$ cat src/rtl/led_16_pkg.sv
// Shared types and constants for the 16-LED pattern controller.
//   mode_e : pattern selector (rotate / bounce)
//   dir_e  : travel direction of the bouncing light
//   LED_INIT / LED_MSB : end positions of the one-hot LED word
//   is_one_hot() : true when exactly one bit of a 16-bit word is set
package led_16_pkg;

    typedef enum logic {
        MODE_ROTATE = 1'b0,
        MODE_BOUNCE = 1'b1
    } mode_e;

    typedef enum logic {
        DIR_UP,
        DIR_DOWN
    } dir_e;

    localparam logic [15:0] LED_INIT = 16'h0001;
    localparam logic [15:0] LED_MSB  = 16'h8000;

    function automatic logic is_one_hot(input logic [15:0] v);
        return (v != 16'h0000) && ((v & (v - 16'h0001)) == 16'h0000);
    endfunction

endpackage

$ cat src/rtl/led_tick_gen.sv
// Step-rate divider for the LED controller.
//   clk, rst   : system clock, asynchronous active-low reset
//   speed_i    : synchronized speed switch (1 = DIV_FAST, 0 = DIV_SLOW)
//   clear_i    : forces the counter to 0 and suppresses the tick this cycle
//   tick_o     : one-cycle pulse every DIV clocks
module led_tick_gen #(
    parameter int unsigned DIV_FAST = 4,
    parameter int unsigned DIV_SLOW = 16,
    parameter int unsigned CNT_W    = 16
) (
    input  logic clk,
    input  logic rst,
    input  logic speed_i,
    input  logic clear_i,
    output logic tick_o
);

    localparam logic [CNT_W-1:0] FAST_LAST = CNT_W'(DIV_FAST - 1);
    localparam logic [CNT_W-1:0] SLOW_LAST = CNT_W'(DIV_SLOW - 1);

    logic [CNT_W-1:0] cnt_q, cnt_d;
    logic             speed_q;
    logic [CNT_W-1:0] last;
    logic             speed_chg;

    assign last      = speed_i ? FAST_LAST : SLOW_LAST;
    // Restart on a rate change so the count can never sit above the new terminal value.
    assign speed_chg = (speed_i != speed_q);

    always_comb begin
        cnt_d  = cnt_q + CNT_W'(1);
        tick_o = 1'b0;
        if (clear_i || speed_chg) begin
            cnt_d = '0;
        end else if (cnt_q == last) begin
            cnt_d  = '0;
            tick_o = 1'b1;
        end
    end

    always_ff @(posedge clk or negedge rst) begin
        if (!rst) begin
            cnt_q   <= '0;
            speed_q <= 1'b0;
        end else begin
            cnt_q   <= cnt_d;
            speed_q <= speed_i;
        end
    end

endmodule

$ cat src/rtl/led_16_controller.sv
// Sixteen-LED pattern generator: rotating or bouncing one-hot light.
//   clk, rst    : system clock, asynchronous active-low reset
//   speed       : async switch, 1 = fast step rate, 0 = slow
//   state_ctrl  : async switch, 0 = rotate, 1 = bounce
//   led[15:0]   : registered active-high LED drive
//   clk_show    : registered, toggles on every step
module led_16_controller
    import led_16_pkg::*;
#(
    parameter int unsigned DIV_FAST = 4,
    parameter int unsigned DIV_SLOW = 16,
    parameter int unsigned CNT_W    = 16
) (
    input  logic        clk,
    input  logic        rst,
    input  logic        speed,
    input  logic        state_ctrl,
    output logic [15:0] led,
    output logic        clk_show
);

    logic        speed_s1_q, speed_s2_q;
    logic        state_s1_q, state_s2_q;
    logic [15:0] led_q, led_d;
    logic        show_q, show_d;
    mode_e       mode_q, mode_d;
    dir_e        dir_q, dir_d;
    logic        mode_chg;
    logic        tick;

    assign mode_chg = (mode_q != mode_e'(state_s2_q));

    led_tick_gen #(
        .DIV_FAST (DIV_FAST),
        .DIV_SLOW (DIV_SLOW),
        .CNT_W    (CNT_W)
    ) u_tick_gen (
        .clk     (clk),
        .rst     (rst),
        .speed_i (speed_s2_q),
        .clear_i (mode_chg),
        .tick_o  (tick)
    );

    always_comb begin
        led_d  = led_q;
        show_d = show_q;
        mode_d = mode_q;
        dir_d  = dir_q;
        if (mode_chg) begin
            // Pattern restart takes priority over any step this cycle.
            mode_d = mode_e'(state_s2_q);
            led_d  = LED_INIT;
            dir_d  = DIR_UP;
        end else if (tick) begin
            show_d = ~show_q;
            if (!is_one_hot(led_q)) begin
                led_d = LED_INIT;
                dir_d = DIR_UP;
            end else if (mode_q == MODE_ROTATE) begin
                led_d = {led_q[14:0], led_q[15]};
            end else begin
                unique case (dir_q)
                    DIR_UP: begin
                        if (led_q == LED_MSB) begin
                            dir_d = DIR_DOWN;
                            led_d = led_q >> 1;
                        end else begin
                            led_d = led_q << 1;
                        end
                    end
                    DIR_DOWN: begin
                        if (led_q == LED_INIT) begin
                            dir_d = DIR_UP;
                            led_d = led_q << 1;
                        end else begin
                            led_d = led_q >> 1;
                        end
                    end
                    default: led_d = LED_INIT;
                endcase
            end
        end
    end

    always_ff @(posedge clk or negedge rst) begin
        if (!rst) begin
            speed_s1_q <= 1'b0;
            speed_s2_q <= 1'b0;
            state_s1_q <= 1'b0;
            state_s2_q <= 1'b0;
            led_q      <= LED_INIT;
            show_q     <= 1'b0;
            mode_q     <= MODE_ROTATE;
            dir_q      <= DIR_UP;
        end else begin
            speed_s1_q <= speed;
            speed_s2_q <= speed_s1_q;
            state_s1_q <= state_ctrl;
            state_s2_q <= state_s1_q;
            led_q      <= led_d;
            show_q     <= show_d;
            mode_q     <= mode_d;
            dir_q      <= dir_d;
        end
    end

    assign led      = led_q;
    assign clk_show = show_q;

endmodule

$ cat config.mk
export PLATFORM = ihp-sg13g2
export DESIGN_NAME = led_16_controller
export DESIGN_NICKNAME = d
export VERILOG_FILES = /design/src/rtl/led_16_pkg.sv /design/src/rtl/led_tick_gen.sv /design/src/rtl/led_16_controller.sv
export SDC_FILE = /design/constraint.sdc
export NUM_CORES = 1
export LEC_CHECK = 0
export BUFFER_PORTS_ARGS = -buffer_cell sg13g2_buf_2
export CAP_MARGIN = 20
export CORE_UTILIZATION = 50
export CTS_CLUSTER_SIZE = 4
export DETAILED_ROUTE_END_ITERATION = 8
export PLACE_DENSITY = 0.76
export SETUP_SLACK_MARGIN = 0.5
export SLEW_MARGIN = 40
export SYNTH_ARGS = -nofsm -noshare
export SYNTH_HDL_FRONTEND = slang
export SYNTH_SLANG_ARGS = --single-unit
$ cat constraint.sdc
create_clock -name clk -period 1.23 [get_ports clk]
set_clock_uncertainty 0.05 [all_clocks]
set_input_delay 0.246 -clock clk [delete_from_list [all_inputs] [get_ports clk]]
set_output_delay 0.246 -clock clk [all_outputs]
set_load 0.02 [all_outputs]
==> Word level (Yosys, flattened, before mapping) <==
Index checks and enable logic that the tools add are counted.
{ "word_totals": {"mem_count": 0, "inputBits": 4, "output_inout_bits": 17, "latchBits": 0, "mem_bits_rw": 0, "rom_bits": 0, "register_bits": 40, "elab_cells": 48} }
{ "op_classes": {"n_bitwise": 4, "div_mod_pow": 0, "shift": 0, "n_lt_le_gt_ge": 0, "multipliers": 0, "n_eq_ne": 6, "n_addsub": 2, "reduce_logical": 7, "mux": 19} }
{ "ops": {"columns": ["op", "n"], "rows": [
  ["2-to-1 mux 16 bit", 8],
  ["one-hot mux 16 bit (2 select lines)", 1],
  ["adder 16 x 1 -> 16 bit, second input constant", 1],
  ["AND 16 bit", 1],
  ["equality test 16 x 1 -> 1 bit, second input constant", 1],
  ["equality test 16 bit", 1],
  ["equality test 16 bit, second input constant", 1],
  ["logical NOT 16 bit", 1],
  ["nonzero test 16 bit", 1],
  ["subtractor 16 x 1 -> 16 bit, second input constant", 1],
  ["2-to-1 mux 1 bit", 8],
  ["2-to-1 mux 4 bit", 1],
  ["AND reduction 2 bit", 2],
  ["!= test 3 x 2 -> 1 bit, second input constant", 1],
  ["inverter 1 bit", 3],
  ["!= test 1 bit", 2],
  ["one-hot mux 1 bit (2 select lines)", 1],
  ["nonzero test 2 bit", 1],
  ["logical AND 1 bit", 1],
  ["logical OR 1 bit", 1]
]} }

==> Depth between registers and ports, before layout <==
Gate-level depths: netlist of run 1.
{ "logic_depth": {"depth_word": 7, "ltp_mapped": 9, "mapped_depth_nobuf": 6} }

==> By module <==
From an unflattened synthesis of run 1, not the netlist that was laid out.
{ "unflattened": {"cells_unflattened": 228, "area_unflattened_um2": 3953.4} }
{ "by_module_without_submodules": {"columns": ["module", "n_inst", "area_per_inst_um2", "cells_per_inst", "seq_area_each_um2"], "rows": [
  ["led_16_controller", 1, 2398.4, 139, 1126.7],
  ["led_tick_gen", 1, 1554.9, 89, 832.8]
]} }

==> Least setup slack after synthesis of run 1 <==
Ideal clock, no wire load.
{ "synth_timing": {"path_type": "reg-to-reg", "start": "register led_q[10], in the netlist led[10]", "end": "register led_q[14], in the netlist led[14]", "path_stages_with_launch": 9, "n_path_buf": 2, "synth_period_minus_slack_ns": 1.361, "setup_ns": 0.129, "slack_ns": -0.131, "t_arrival_ns": 1.183, "required_time_ns": 1.051, "path_cell_list": "dfrbpq_1 nor4_2 nand2_2 or3_1 a22oi_1 nand3_1 buf_4 buf_8 o21ai_1"} }
{ "synth_via": {"elab_chain_len": 7, "elab_cells_between_ends": 14, "cone_classes": "add/sub: 1; eq/ne: 2; mux: 7; bitwise: 1; reduce/logical: 3"} }
{ "synth_lines": {"columns": ["element", "line_no", "text"], "rows": [
  ["start: declaration", "led_16_controller.sv:24", "logic [15:0] led_q, led_d;"],
  ["start signal: assignment", "led_16_controller.sv:101", "led_q <= led_d;"],
  ["subtractor 16 x 1 -> 16 bit, or another cell as far along", "led_16_pkg.sv:22", "return (v != 16'h0000) && ((v & (v - 16'h0001)) == 16'h0000);"],
  ["AND 16 bit, or another cell as far along", "led_16_pkg.sv:22", null],
  ["logical NOT 16 bit or one-hot mux 16 bit (2 select lines) (tied branches)", "led_16_pkg.sv:22, led_16_controller.sv:63", null],
  ["logical AND 1 bit or 2-to-1 mux 16 bit (tied branches)", "led_16_pkg.sv:22, led_16_controller.sv:60", null],
  ["2-to-1 mux 16 bit *", "led_16_controller.sv:57", "if (!is_one_hot(led_q)) begin"],
  ["2-to-1 mux 16 bit *", "led_16_controller.sv:55", "end else if (tick) begin"],
  ["2-to-1 mux 16 bit *", "led_16_controller.sv:50", "if (mode_chg) begin"]
]} }
Every way passes the cells marked *; elsewhere a longest branch is shown, timed or not. The select of a mux whose other input is x is not followed.
A chain may end at the register's enable or synchronous reset.

==> Worst setup path in the final report of run 1 <==
{ "layout_timing": {"start": "register led_q[7], in the netlist led[7]", "end": "register led_q[10], in the netlist led[10]"} }
Same word-level chain as after synthesis.

==> impl_metrics.csv, run 1 <==
group,metric,value,unit
placement,place_ws,-0.0857,ns
die,die_y,122,um
cts,cts_hold_buffers,0,
worst_setup_path,timing.rr.start,"led[7]",
placement,placed_area,4550,sq um
cts,cts.clk_slew.worst_paths,0.05,ns
global_routing,grt_overflow,0,
global_routing,grt.total_usage,9.02,%
die,placementRows,22,
global_routing,grt_pass1_wl,15400,um
global_routing,grt_max_degree,9,
placement,gp_congestion,0.473,
timing,drv_fanout,0,
synthesis,synth_common_cells,"dfrbpq_1 (40), nand2_1 (28), nor2_1 (26)",
power_and_ir_drop,p_total,2.62,mW
cells_and_area,design_area,6260,sq um
synthesis,syn_avg_cell_area,16.6,sq um
cells_and_area,fin_cells,382,
synthesis,synth_top_cell_area_share,51.2,%
die,io_pins,21,
worst_setup_path,slowest_delay,0.24,ns
worst_setup_path,worstPathMaxFanout,8,
synthesis,syn_inst,231,
worst_setup_path,cp_top_family,"simple AND/OR/NAND/NOR gates",
detailed_routing,avgRoutedWirePerCell,32.4,um
synthesis,yosysWarningCount,1,
synthesis,synth_area_leader_cell,"dfrbpq_1",
worst_setup_path,rr_endpoint,"led[10]",
detailed_routing,dr.pass1.iters,4,
synthesis,yosysSeqAreaShare,51.2,%
worst_setup_path,path_buf_inv,3,
worst_setup_path,reg2reg_slack,-0.35,ns
cells_and_area,area_growth,63.6,%
cts,clkLatencyLatePin,0.24,ns
worst_setup_path,critPathCaptureType,"flop",
cts,clock_path_buffers,2,
timing,worst_hold_slack,0.0509,ns
worst_setup_path,path_depth,8,
die,num_tap_cells,0,
cells_and_area,fin_util,86.6,%
power_and_ir_drop,peakVddDrop,13.2,mV
cells_and_area,layout.nets,381,
cts,htreeDepth,3,
worst_setup_path,path_class,"flop to flop",
die,coreArea,7220,sq um
synthesis,synth_flop_cell,"dfrbpq_1",
timing,tightest_slew,0.261,ns
cts,cts_inserted_buffers,9,
cts,ctsRootBufferMaster,"buf_4",
worst_setup_path,crit_chain,"buf_1 -> a22oi_1 -> nand4_1 -> nor4_2 -> nand3_1 -> buf_2 -> buf_8 -> o21ai_1",
die,die_area,15000,sq um
placement,place_inst,318,
outcome,outcome,"complete, but fails checks",
timing,period_needed,1.58,ns
cts,cts_tree,"done",
detailed_routing,vias,2642,
timing,fin_crit_sh,129,%
power_and_ir_drop,power.density,419,nW/um^2
cts,cts_num_sinks,40,
outcome,violations,"negative setup slack",
synthesis,synthTopCellsByArea,"dfrbpq_1 (51%), o21ai_1 (5.5%), nand2_1 (5.3%), nor2_1 (4.9%), xor2_1 (3.8%)",
worst_setup_path,crit_path_end,"led[10]",
synthesis,ys_types,30,
detailed_routing,drtIter0Drc,258,
timing,rsz0062_at_grt,"yes",
power_and_ir_drop,p_leak,147,nW
timing,fmax,632,MHz
cells_and_area,diodes,0,
worst_setup_path,startpoint,"led[7]",
timing,fin_ws,-0.352,ns
detailed_routing,via_per_inst,6.92,
timing,relSlewSlack,89.6,%
timing,hold_viol,0,
synthesis,netlist_area,3820,sq um
timing,fin_setup_tns,-4.97,ns
worst_setup_path,critPathRequiredTime,1.26,ns
global_routing,grt_pass1_vias,2297,
synthesis,ys_ff_latch,40,
die,dieWidth,122,um
timing,setup_viol,22,
placement,dp_hpwl,5400,um
worst_setup_path,reg2reg_depth,8,
detailed_routing,antenna_left,0,
detailed_routing,wirelength,12400,um
synthesis,synth.net_count,235,
worst_setup_path,critPathLaunchType,"flop",
die,start_util,52.9,%
run,drv_cap,0,
worst_setup_path,cp_slowest_cell,"nand4_1",
global_routing,antenna_found_initial,0,
cells_and_area,layout-drive-gt1-share,36.4,%
placement,port_buffers,20,
min_path,hp-class,"input pin to flop",
worst_setup_path,cp_data_arrival_time,1.62,ns
synthesis,yosysMostFrequentCell,"dfrbpq_1",
detailed_routing,drc_errors,0,
timing,maxSlewViolCount,0,
routing by layer:
metal | part of all wire (%) | routed length (um) | track usage (%)
Metal2 | 47 | 5810 | 24.7
Metal3 | 39 | 4800 | 12.2
Metal4 | 14 | 1770 | 0.895
Metal5 | 0.048 | 6 | 0
logic make-up (layout without fill, tap and decap cells):
group / Yosys count / after routing / share of synthesized area (%)
buf+inv: 17 / 168 / 4.13
compound gates: 44 / 44 / 10.8
simple gates: 112 / 112 / 27.0
xor+xnor: 18 / 18 / 6.83
flops: 40 / 40 / 51.2
where the power goes:
| group | switching, mW | internal, mW |
|---|---|---|
| sequential | 0.00929 | 1.78 |
| clock | 0.342 | 0.333 |
| combinational | 0.0850 | 0.0725 |
| total | 0.437 | 2.18 |
layout by cell type (no fill, tap or decap), types with 2 or more instances in the layout:
cell | Yosys | routed
buf_16 | 0 | 17
dfrbpq_2 | 0 | 27
or2_1 | 2 | 2
xnor2_1 | 8 | 8
nand2b_1 | 3 | 2
nand2_1 | 28 | 25
buf_2 | 1 | 19
nand3_1 | 8 | 8
inv_1 | 8 | 7
nand4_1 | 7 | 7
buf_8 | 2 | 27
and3_1 | 4 | 2
nor4_2 | 4 | 8
buf_1 | 4 | 84
dfrbpq_1 | 40 | 13
buf_4 | 2 | 13
nor3_2 | 1 | 3
a21oi_1 | 14 | 13
and3_2 | 1 | 3
nor2_2 | 2 | 12
and2_1 | 11 | 10
o21ai_1 | 23 | 23
xor2_1 | 10 | 10
a22oi_1 | 7 | 7
nor2_1 | 26 | 16
nor2b_1 | 2 | 2
nand2_2 | 1 | 4
nor3_1 | 5 | 3
worst reg2reg max path: cells and delay by family (launching register included):
kind | cells | stage delay [ns]
buf+inv | 3 | 0.29
flops | 1 | 0.21
compound gates | 2 | 0.30
simple gates | 3 | 0.58
cell type report:
class | count | area, sq um
repair buffers | 144 | 2200
flip-flops and latches | 40 | 2010
multi-input cells | 174 | 1830
fillers | 190 | 967
clock buffers | 16 | 181
inverters | 8 | 45.4
how the worst min path moves through the flow:
| stage | from | end | slack, ns | cells after the start |
|---|---|---|---|---|
| after global placement | state_s1_q | state_s2_q | 0.13 | 0 |
| after CTS | speed | speed_s1_q | 0.05 | 1 |
| after floorplan | speed_s1_q | speed_s2_q | 0.13 | 0 |
| final | speed | speed_s1_q | 0.05 | 1 |
| after global routing | speed | speed_s1_q | 0.03 | 1 |
| after detailed placement | state_s1_q | state_s2_q | 0.13 | 0 |
repair_timing:
action,4_1_cts,5_1_grt
setup buffers,28,20
endpoints found under the setup margin,51,51
resized for setup,98,40
hold endpoints to repair,0,0
pin swaps,18,23
(Power assumes the default switching activity.)
==> run 2, diff against run 1 <==
--- a/config.mk
+++ b/config.mk
@@ -8,9 +8,9 @@
 export BUFFER_PORTS_ARGS = -buffer_cell sg13g2_buf_2
 export CAP_MARGIN = 20
 export CORE_UTILIZATION = 50
-export CTS_CLUSTER_SIZE = 4
 export DETAILED_ROUTE_END_ITERATION = 8
 export PLACE_DENSITY = 0.76
+export REMOVE_ABC_BUFFERS = 1
 export SETUP_SLACK_MARGIN = 0.5
 export SLEW_MARGIN = 40
 export SYNTH_ARGS = -nofsm -noshare
==> run 2 against run 1 <==
Effect of this change: global-route usage decreased by 0.80 points; sequential power hardly changed; critical endpoint is now dir_q; final cell count is 2.1% lower; worst hold slack improved by 0.0049 ns; wire length is 5.4% lower; die area stayed put; utilization shrank 2.9 points; first-iteration DRC count down 22%; clock power is 14% lower; design area shrank 3.3%; the run still ends with negative setup slack unresolved; sequential cell count unchanged; largest power group unchanged; combinational power rose by 44%; highest routed layer unchanged.
==> impl_metrics.csv, run 2 (synthesized netlist as in run 1, its figures left out) <==
group,metric,value,unit
power_and_ir_drop,p_sw,0.419,mW
die,coreArea,7220,sq um
cts,htreeDepth,3,
detailed_routing,avgRoutedWirePerCell,31.3,um
global_routing,grt_pass1_vias,2195,
worst_setup_path,reg2reg_slack,-0.30,ns
cells_and_area,design_area,6050,sq um
worst_setup_path,reg2reg_depth,10,
timing,rsz0062_at_grt,"yes",
die,io_pins,21,
cells_and_area,fin_cells,374,
cts,cts_hold_buffers,0,
cells_and_area,fin_util,83.7,%
cells_and_area,regArea,2000,sq um
worst_setup_path,critPathRequiredTime,1.25,ns
power_and_ir_drop,peakVddDrop,5.89,mV
cells_and_area,area_growth,58.2,%
cells_and_area,multi_input_area,1810,sq um
power_and_ir_drop,p_int,2.17,mW
placement,place_ws,-0.0838,ns
run,drv_cap,0,
min_path,min_path_cells,1,
placement,place_inst,321,
power_and_ir_drop,power.density,428,nW/um^2
cells_and_area,mostFrequentLayoutCells,"buf_1 (79), nand2_1 (27), buf_2 (25)",
worst_setup_path,cp_data_arrival_time,1.55,ns
global_routing,grt_pass1_wl,14100,um
worst_setup_path,worstPathMaxFanout,5,
power_and_ir_drop,p_total,2.59,mW
placement,placed_area,4510,sq um
timing,setup_viol,21,
cells_and_area,layout.nets,380,
die,dieWidth,122,um
worst_setup_path,rr_endpoint,"dir_q",
global_routing,grt_max_degree,9,
timing,tightest_slew,0.227,ns
cts,cts_tree,"done",
timing,drv_fanout,0,
power_and_ir_drop,clkPwrFrac,22.3,%
cells_and_area,fillers,226,
detailed_routing,vias,2574,
power_and_ir_drop,swShare,16.2,%
cts,cts.clk_slew.worst_paths,0.05,ns
die,start_util,52.9,%
global_routing,grt.total_usage,8.21,%
detailed_routing,antenna_left,0,
timing,fmax,653,MHz
cells_and_area,layout-drive-gt1-share,32.9,%
placement,port_buffers,20,
timing,period_needed,1.53,ns
cts,clkLatencyLatePin,0.22,ns
die,die_area,15000,sq um
min_path,holdCritStartpoint,"speed",
cts,clock_path_buffers,2,
die,die_y,122,um
die,num_tap_cells,0,
power_and_ir_drop,seqPwrFrac,68.9,%
cts,ctsRootBufferMaster,"buf_4",
outcome,violations,"negative setup slack",
power_and_ir_drop,p_leak,147,nW
die,placementRows,22,
timing,fin_ws,-0.301,ns
outcome,outcome,"complete, but fails checks",
detailed_routing,drtIter0Drc,201,
worst_setup_path,path_class,"flop to flop",
worst_setup_path,critPathLaunchType,"flop",
placement,gp_congestion,0.470,
timing,hold_viol,0,
min_path,hold_path_end,"speed_s1_q",
cts,cts_inserted_buffers,9,
min_path,hp-class,"input pin to flop",
worst_setup_path,critPathCaptureType,"flop",
detailed_routing,wirelength,11700,um
timing,worst_hold_slack,0.0557,ns
cts,cts_num_sinks,40,
global_routing,grt_overflow,0,
cells_and_area,layout_commonest_cell,"buf_1",
detailed_routing,dr.pass1.iters,4,
timing,maxSlewViolCount,0,
cells_and_area,diodes,0,
power_and_ir_drop,p_comb_share,8.8,%
detailed_routing,via_per_inst,6.88,
timing,fin_setup_tns,-4.21,ns
timing,fin_crit_sh,124,%
placement,dp_hpwl,5260,um
worst_setup_path,timing.rr.start,"led[0]",
timing,relSlewSlack,90.9,%
global_routing,antenna_found_initial,0,
detailed_routing,drc_errors,0,
-- run 2: changes by cell type in the layout (fill, tap and decap cells not counted), sizes merged --
cell / before / now
buf: 160 / 152
-- run 2: worst max-delay path by stage --
stage	slack [ns]	end	startpoint	cells past startpoint
after floorplan	-0.47	led[15]	mode_q	5
after global placement	-0.03	led[8]	led[4]	7
after detailed placement	-0.08	led[8]	led[5]	7
after CTS	-0.07	led[5]	led[8]	7
after global routing	-0.34	dir_q	led[7]	10
final	-0.30	dir_q	led[0]	10
-- run 2: repair_timing --
action	CTS	global route
pin swaps	27	21
endpoints found under the setup margin	51	51
setup buffers	29	15
resized for setup	89	38
cloned	0	0
-- run 2: layer usage --
metal | share of wire [%] | routed length [um] | global-route usage [%]
Metal2 | 47 | 5530 | 21.9
Metal3 | 37 | 4360 | 11.2
Metal4 | 15 | 1770 | 1.27
Metal5 | 0.44 | 51 | 0
-- run 2: final cells by class --
class                           instances  share of cell area, %
Timing Repair Buffer                  143                   34.1
Sequential cell                        40                   33.0
Multi-Input combinational cell        174                   29.9
Clock buffer                            9                   2.16
Inverter                                8                  0.810
-- run 2: critical path: stages, from the launching register on --
cell	delay, ns
dfrbpq_1	0.21
nor2b_2	0.18
nand3_1	0.14
buf_1	0.10
o21ai_1	0.12
a22oi_1	0.13
buf_1	0.09
buf_1	0.06
buf_2	0.08
nand3_1	0.05
nand4_1	0.16
-- run 2: power by group through the flow --
stage / clock network [mW] / logic, mW / registers (mW)
floorplan: 0 / 0.0322 / 1.81
global placement: 0 / 0.0969 / 1.80
detailed placement: 0 / 0.0994 / 1.80
CTS: 0.566 / 0.166 / 1.78
global route: 0.630 / 0.236 / 1.78
finish: 0.579 / 0.227 / 1.78
==> run 3, diff against run 2 <==
--- a/config.mk
+++ b/config.mk
@@ -5,9 +5,11 @@
 export SDC_FILE = /design/constraint.sdc
 export NUM_CORES = 1
 export LEC_CHECK = 0
+export ABC_AREA = 1
 export BUFFER_PORTS_ARGS = -buffer_cell sg13g2_buf_2
 export CAP_MARGIN = 20
 export CORE_UTILIZATION = 50
+export CTS_CLUSTER_SIZE = 6
 export DETAILED_ROUTE_END_ITERATION = 8
 export PLACE_DENSITY = 0.76
 export REMOVE_ABC_BUFFERS = 1
==> run 3 against run 2 <==
Effect of this change: the flow still finishes with violations (negative setup slack); critical endpoint is now u_tick_gen.cnt_q[15]; die area shrank 0.47%; design area grew 6.8%; clock power is 4.5% higher; critical path depth is the same; area after synthesis is 0.66% lower; sequential share of layout area down 2.1 points; largest cell class unchanged; final cell count grew 12%; first-iteration DRC count shrank 9.0%; sequential cell count unchanged; non-clock buffer count is 19 higher; register-to-register slack worse by 0.05 ns; total power up 34%.
==> impl_metrics.csv, run 3 <==
group,metric,value,unit
worst_setup_path,critPathRequiredTime,1.30,ns
worst_setup_path,rr_endpoint,"u_tick_gen.cnt_q[15]",
detailed_routing,vias,2668,
synthesis,yosysWarningCount,1,
power_and_ir_drop,p_leak,138,nW
cts,cts_num_sinks,40,
worst_setup_path,reg2reg_depth,10,
cts,cts.clk_slew.worst_paths,0.05,ns
worst_setup_path,worstPathMaxFanout,4,
global_routing,grt_pass1_wl,13300,um
die,die_area,14900,sq um
detailed_routing,wl_metal2,6030,um
synthesis,netlist_area,3800,sq um
placement,dp_hpwl,5270,um
cts,cts_inserted_buffers,9,
cells_and_area,layout-drive-gt1-share,38.8,%
min_path,hp-class,"input pin to flop",
synthesis,syn_avg_cell_area,14.8,sq um
die,num_tap_cells,0,
detailed_routing,wl_metal4,1570,um
global_routing,grt_max_degree,9,
cts,clock_path_buffers,2,
detailed_routing,drtIter0Drc,183,
synthesis,ys_ff_latch,40,
die,io_pins,21,
die,dieWidth,122,um
timing,rsz0062_at_grt,"yes",
detailed_routing,wirelength,12000,um
cts,clkLatencyLatePin,0.23,ns
timing,fmax,634,MHz
timing,drv_fanout,0,
synthesis,synth_top_cell_area_share,51.6,%
timing,period_needed,1.58,ns
synthesis,synth_mux_area_share,0,%
timing,fin_ws,-0.347,ns
detailed_routing,antenna_left,0,
synthesis,synthSimpleGateAreaFrac,29.7,%
detailed_routing,drc_errors,0,
placement,port_buffers,20,
cts,cts_hold_buffers,0,
detailed_routing,avgRoutedWirePerCell,28.7,um
worst_setup_path,startpoint,"u_tick_gen.cnt_q[1]",
worst_setup_path,crit_path_end,"u_tick_gen.cnt_q[15]",
outcome,violations,"negative setup slack",
power_and_ir_drop,power.density,536,nW/um^2
synthesis,synth-compound-area-share,10.6,%
die,die_y,122,um
timing,worst_hold_slack,0.0450,ns
synthesis,synth_common_cells,"dfrbpq_1 (40), o21ai_1 (33), inv_1 (32)",
timing,fin_crit_sh,128,%
cells_and_area,area_growth,70.1,%
detailed_routing,via_per_inst,6.38,
detailed_routing,dr.pass1.iters,4,
die,placementRows,22,
cells_and_area,diodes,0,
worst_setup_path,critPathLaunchType,"flop",
worst_setup_path,cp_data_arrival_time,1.64,ns
cts,htreeDepth,3,
timing,maxSlewViolCount,0,
global_routing,grt_pass1_vias,2217,
synthesis,synth_flop_cell,"dfrbpq_1",
outcome,outcome,"complete, but fails checks",
synthesis,synth-xor-area-share,1.15,%
run,drv_cap,0,
synthesis,synth_area_leader_cell,"dfrbpq_1",
timing,relSlewSlack,89.6,%
timing,hold_viol,0,
worst_setup_path,reg2reg_slack,-0.35,ns
detailed_routing,dr_wl_metal3,4380,um
synthesis,synth_comb_area_leader,"simple AND/OR/NAND/NOR gates",
cts,ctsRootBufferMaster,"buf_4",
die,start_util,52.6,%
placement,gp_congestion,0.457,
global_routing,grt_overflow,0,
synthesis,ys_types,24,
cts,cts_tree,"done",
die,coreArea,7220,sq um
synthesis,yosysMostFrequentCell,"dfrbpq_1",
power_and_ir_drop,peakVddDrop,12.4,mV
synthesis,yosysSeqAreaShare,51.6,%
placement,place_ws,-0.196,ns
global_routing,grt.total_usage,8.00,%
worst_setup_path,critPathCaptureType,"flop",
synthesis,synthTopCellsByArea,"dfrbpq_1 (52%), o21ai_1 (7.9%), nand2_1 (5.7%), nor2_1 (5.5%), nand3_1 (4.8%)",
synthesis,syn_inst,256,
timing,setup_viol,31,
global_routing,antenna_found_initial,0,
cells_and_area,layout_commonest_cell,"buf_1",
cells_and_area,mostFrequentLayoutCells,"buf_1 (89), buf_8 (37), o21ai_1 (33)",
cells_and_area,layout.nets,424,
worst_setup_path,path_class,"flop to flop",
timing,tightest_slew,0.261,ns
worst_setup_path,timing.rr.start,"u_tick_gen.cnt_q[1]",
run 3: area by class of cell:
type                            instances  area (sq um)
Sequential cell                        40          2000
Timing Repair Buffer                  162          2350
Inverter                               33           212
Clock buffer                            9           131
Multi-Input combinational cell        174          1770
Fill cell                             171           764
run 3: where the power goes:
group	switching [mW]	internal [mW]	total (mW)
Combinational	0.463	0.519	0.983
Sequential	0.0363	1.84	1.87
Clock	0.336	0.269	0.605
run 3: worst min path at each step:
stage | endpoint | slack [ns] | start | cells past startpoint
after floorplan | speed_s2_q | 0.13 | speed_s1_q | 0
after global placement | speed_s2_q | 0.13 | speed_s1_q | 0
after detailed placement | speed_s2_q | 0.14 | speed_s1_q | 0
after CTS | speed_s1_q | 0.05 | speed | 1
after global routing | state_s1_q | 0.02 | state_ctrl | 1
final | state_s1_q | 0.05 | state_ctrl | 1
run 3: worst max-delay path, stage by stage (launching register included):
cell,delay (ns)
dfrbpq_2,0.20
nand2_2,0.08
nor3_2,0.11
nand4_1,0.19
nor3_2,0.14
nand4_1,0.16
buf_2,0.13
nor3_2,0.16
nand3_1,0.14
nand2_1,0.07
nor2b_2,0.03
run 3: metrics by stage:
step	utilization [%]	cell area [sq um]	TNS, ns	instances	power (mW)
2_1_floorplan	-	3720	-4.84	247	2.16
3_3_place_gp	63.9	4610	-1.95	353	2.45
3_5_place_dp	63.9	4610	-3.25	353	2.47
4_1_cts	77.7	5610	-3.02	398	3.19
5_1_grt	89.4	6460	-9.78	418	3.56
6_report	89.4	6460	-7.17	418	3.46
run 3: per-layer routing:
metal   share of wire (%)  vias up  global-route usage [%]
Metal1                  -     1209                       -
Metal2                 50     1246                    21.6
Metal3                 37      207                    11.5
Metal4                 13        6                   0.128
Metal5               0.13        -                       0
run 3: logic make-up (layout without fill, tap and decap cells):
kind of cell	Yosys count	count (layout)
and+or+nand+nor	128	128
AOI/OAI and AO/OA	43	43
DFF	40	40
xor gates and xnor gates	3	3
buffers and inverters	42	204
run 3: what timing repair did:
item / in CTS / in global routing
gates resized for setup: 79 / 91
setup buffers: 36 / 20
setup endpoints to repair: 51 / 51
pin swaps: 11 / 15
cloned: 0 / 0
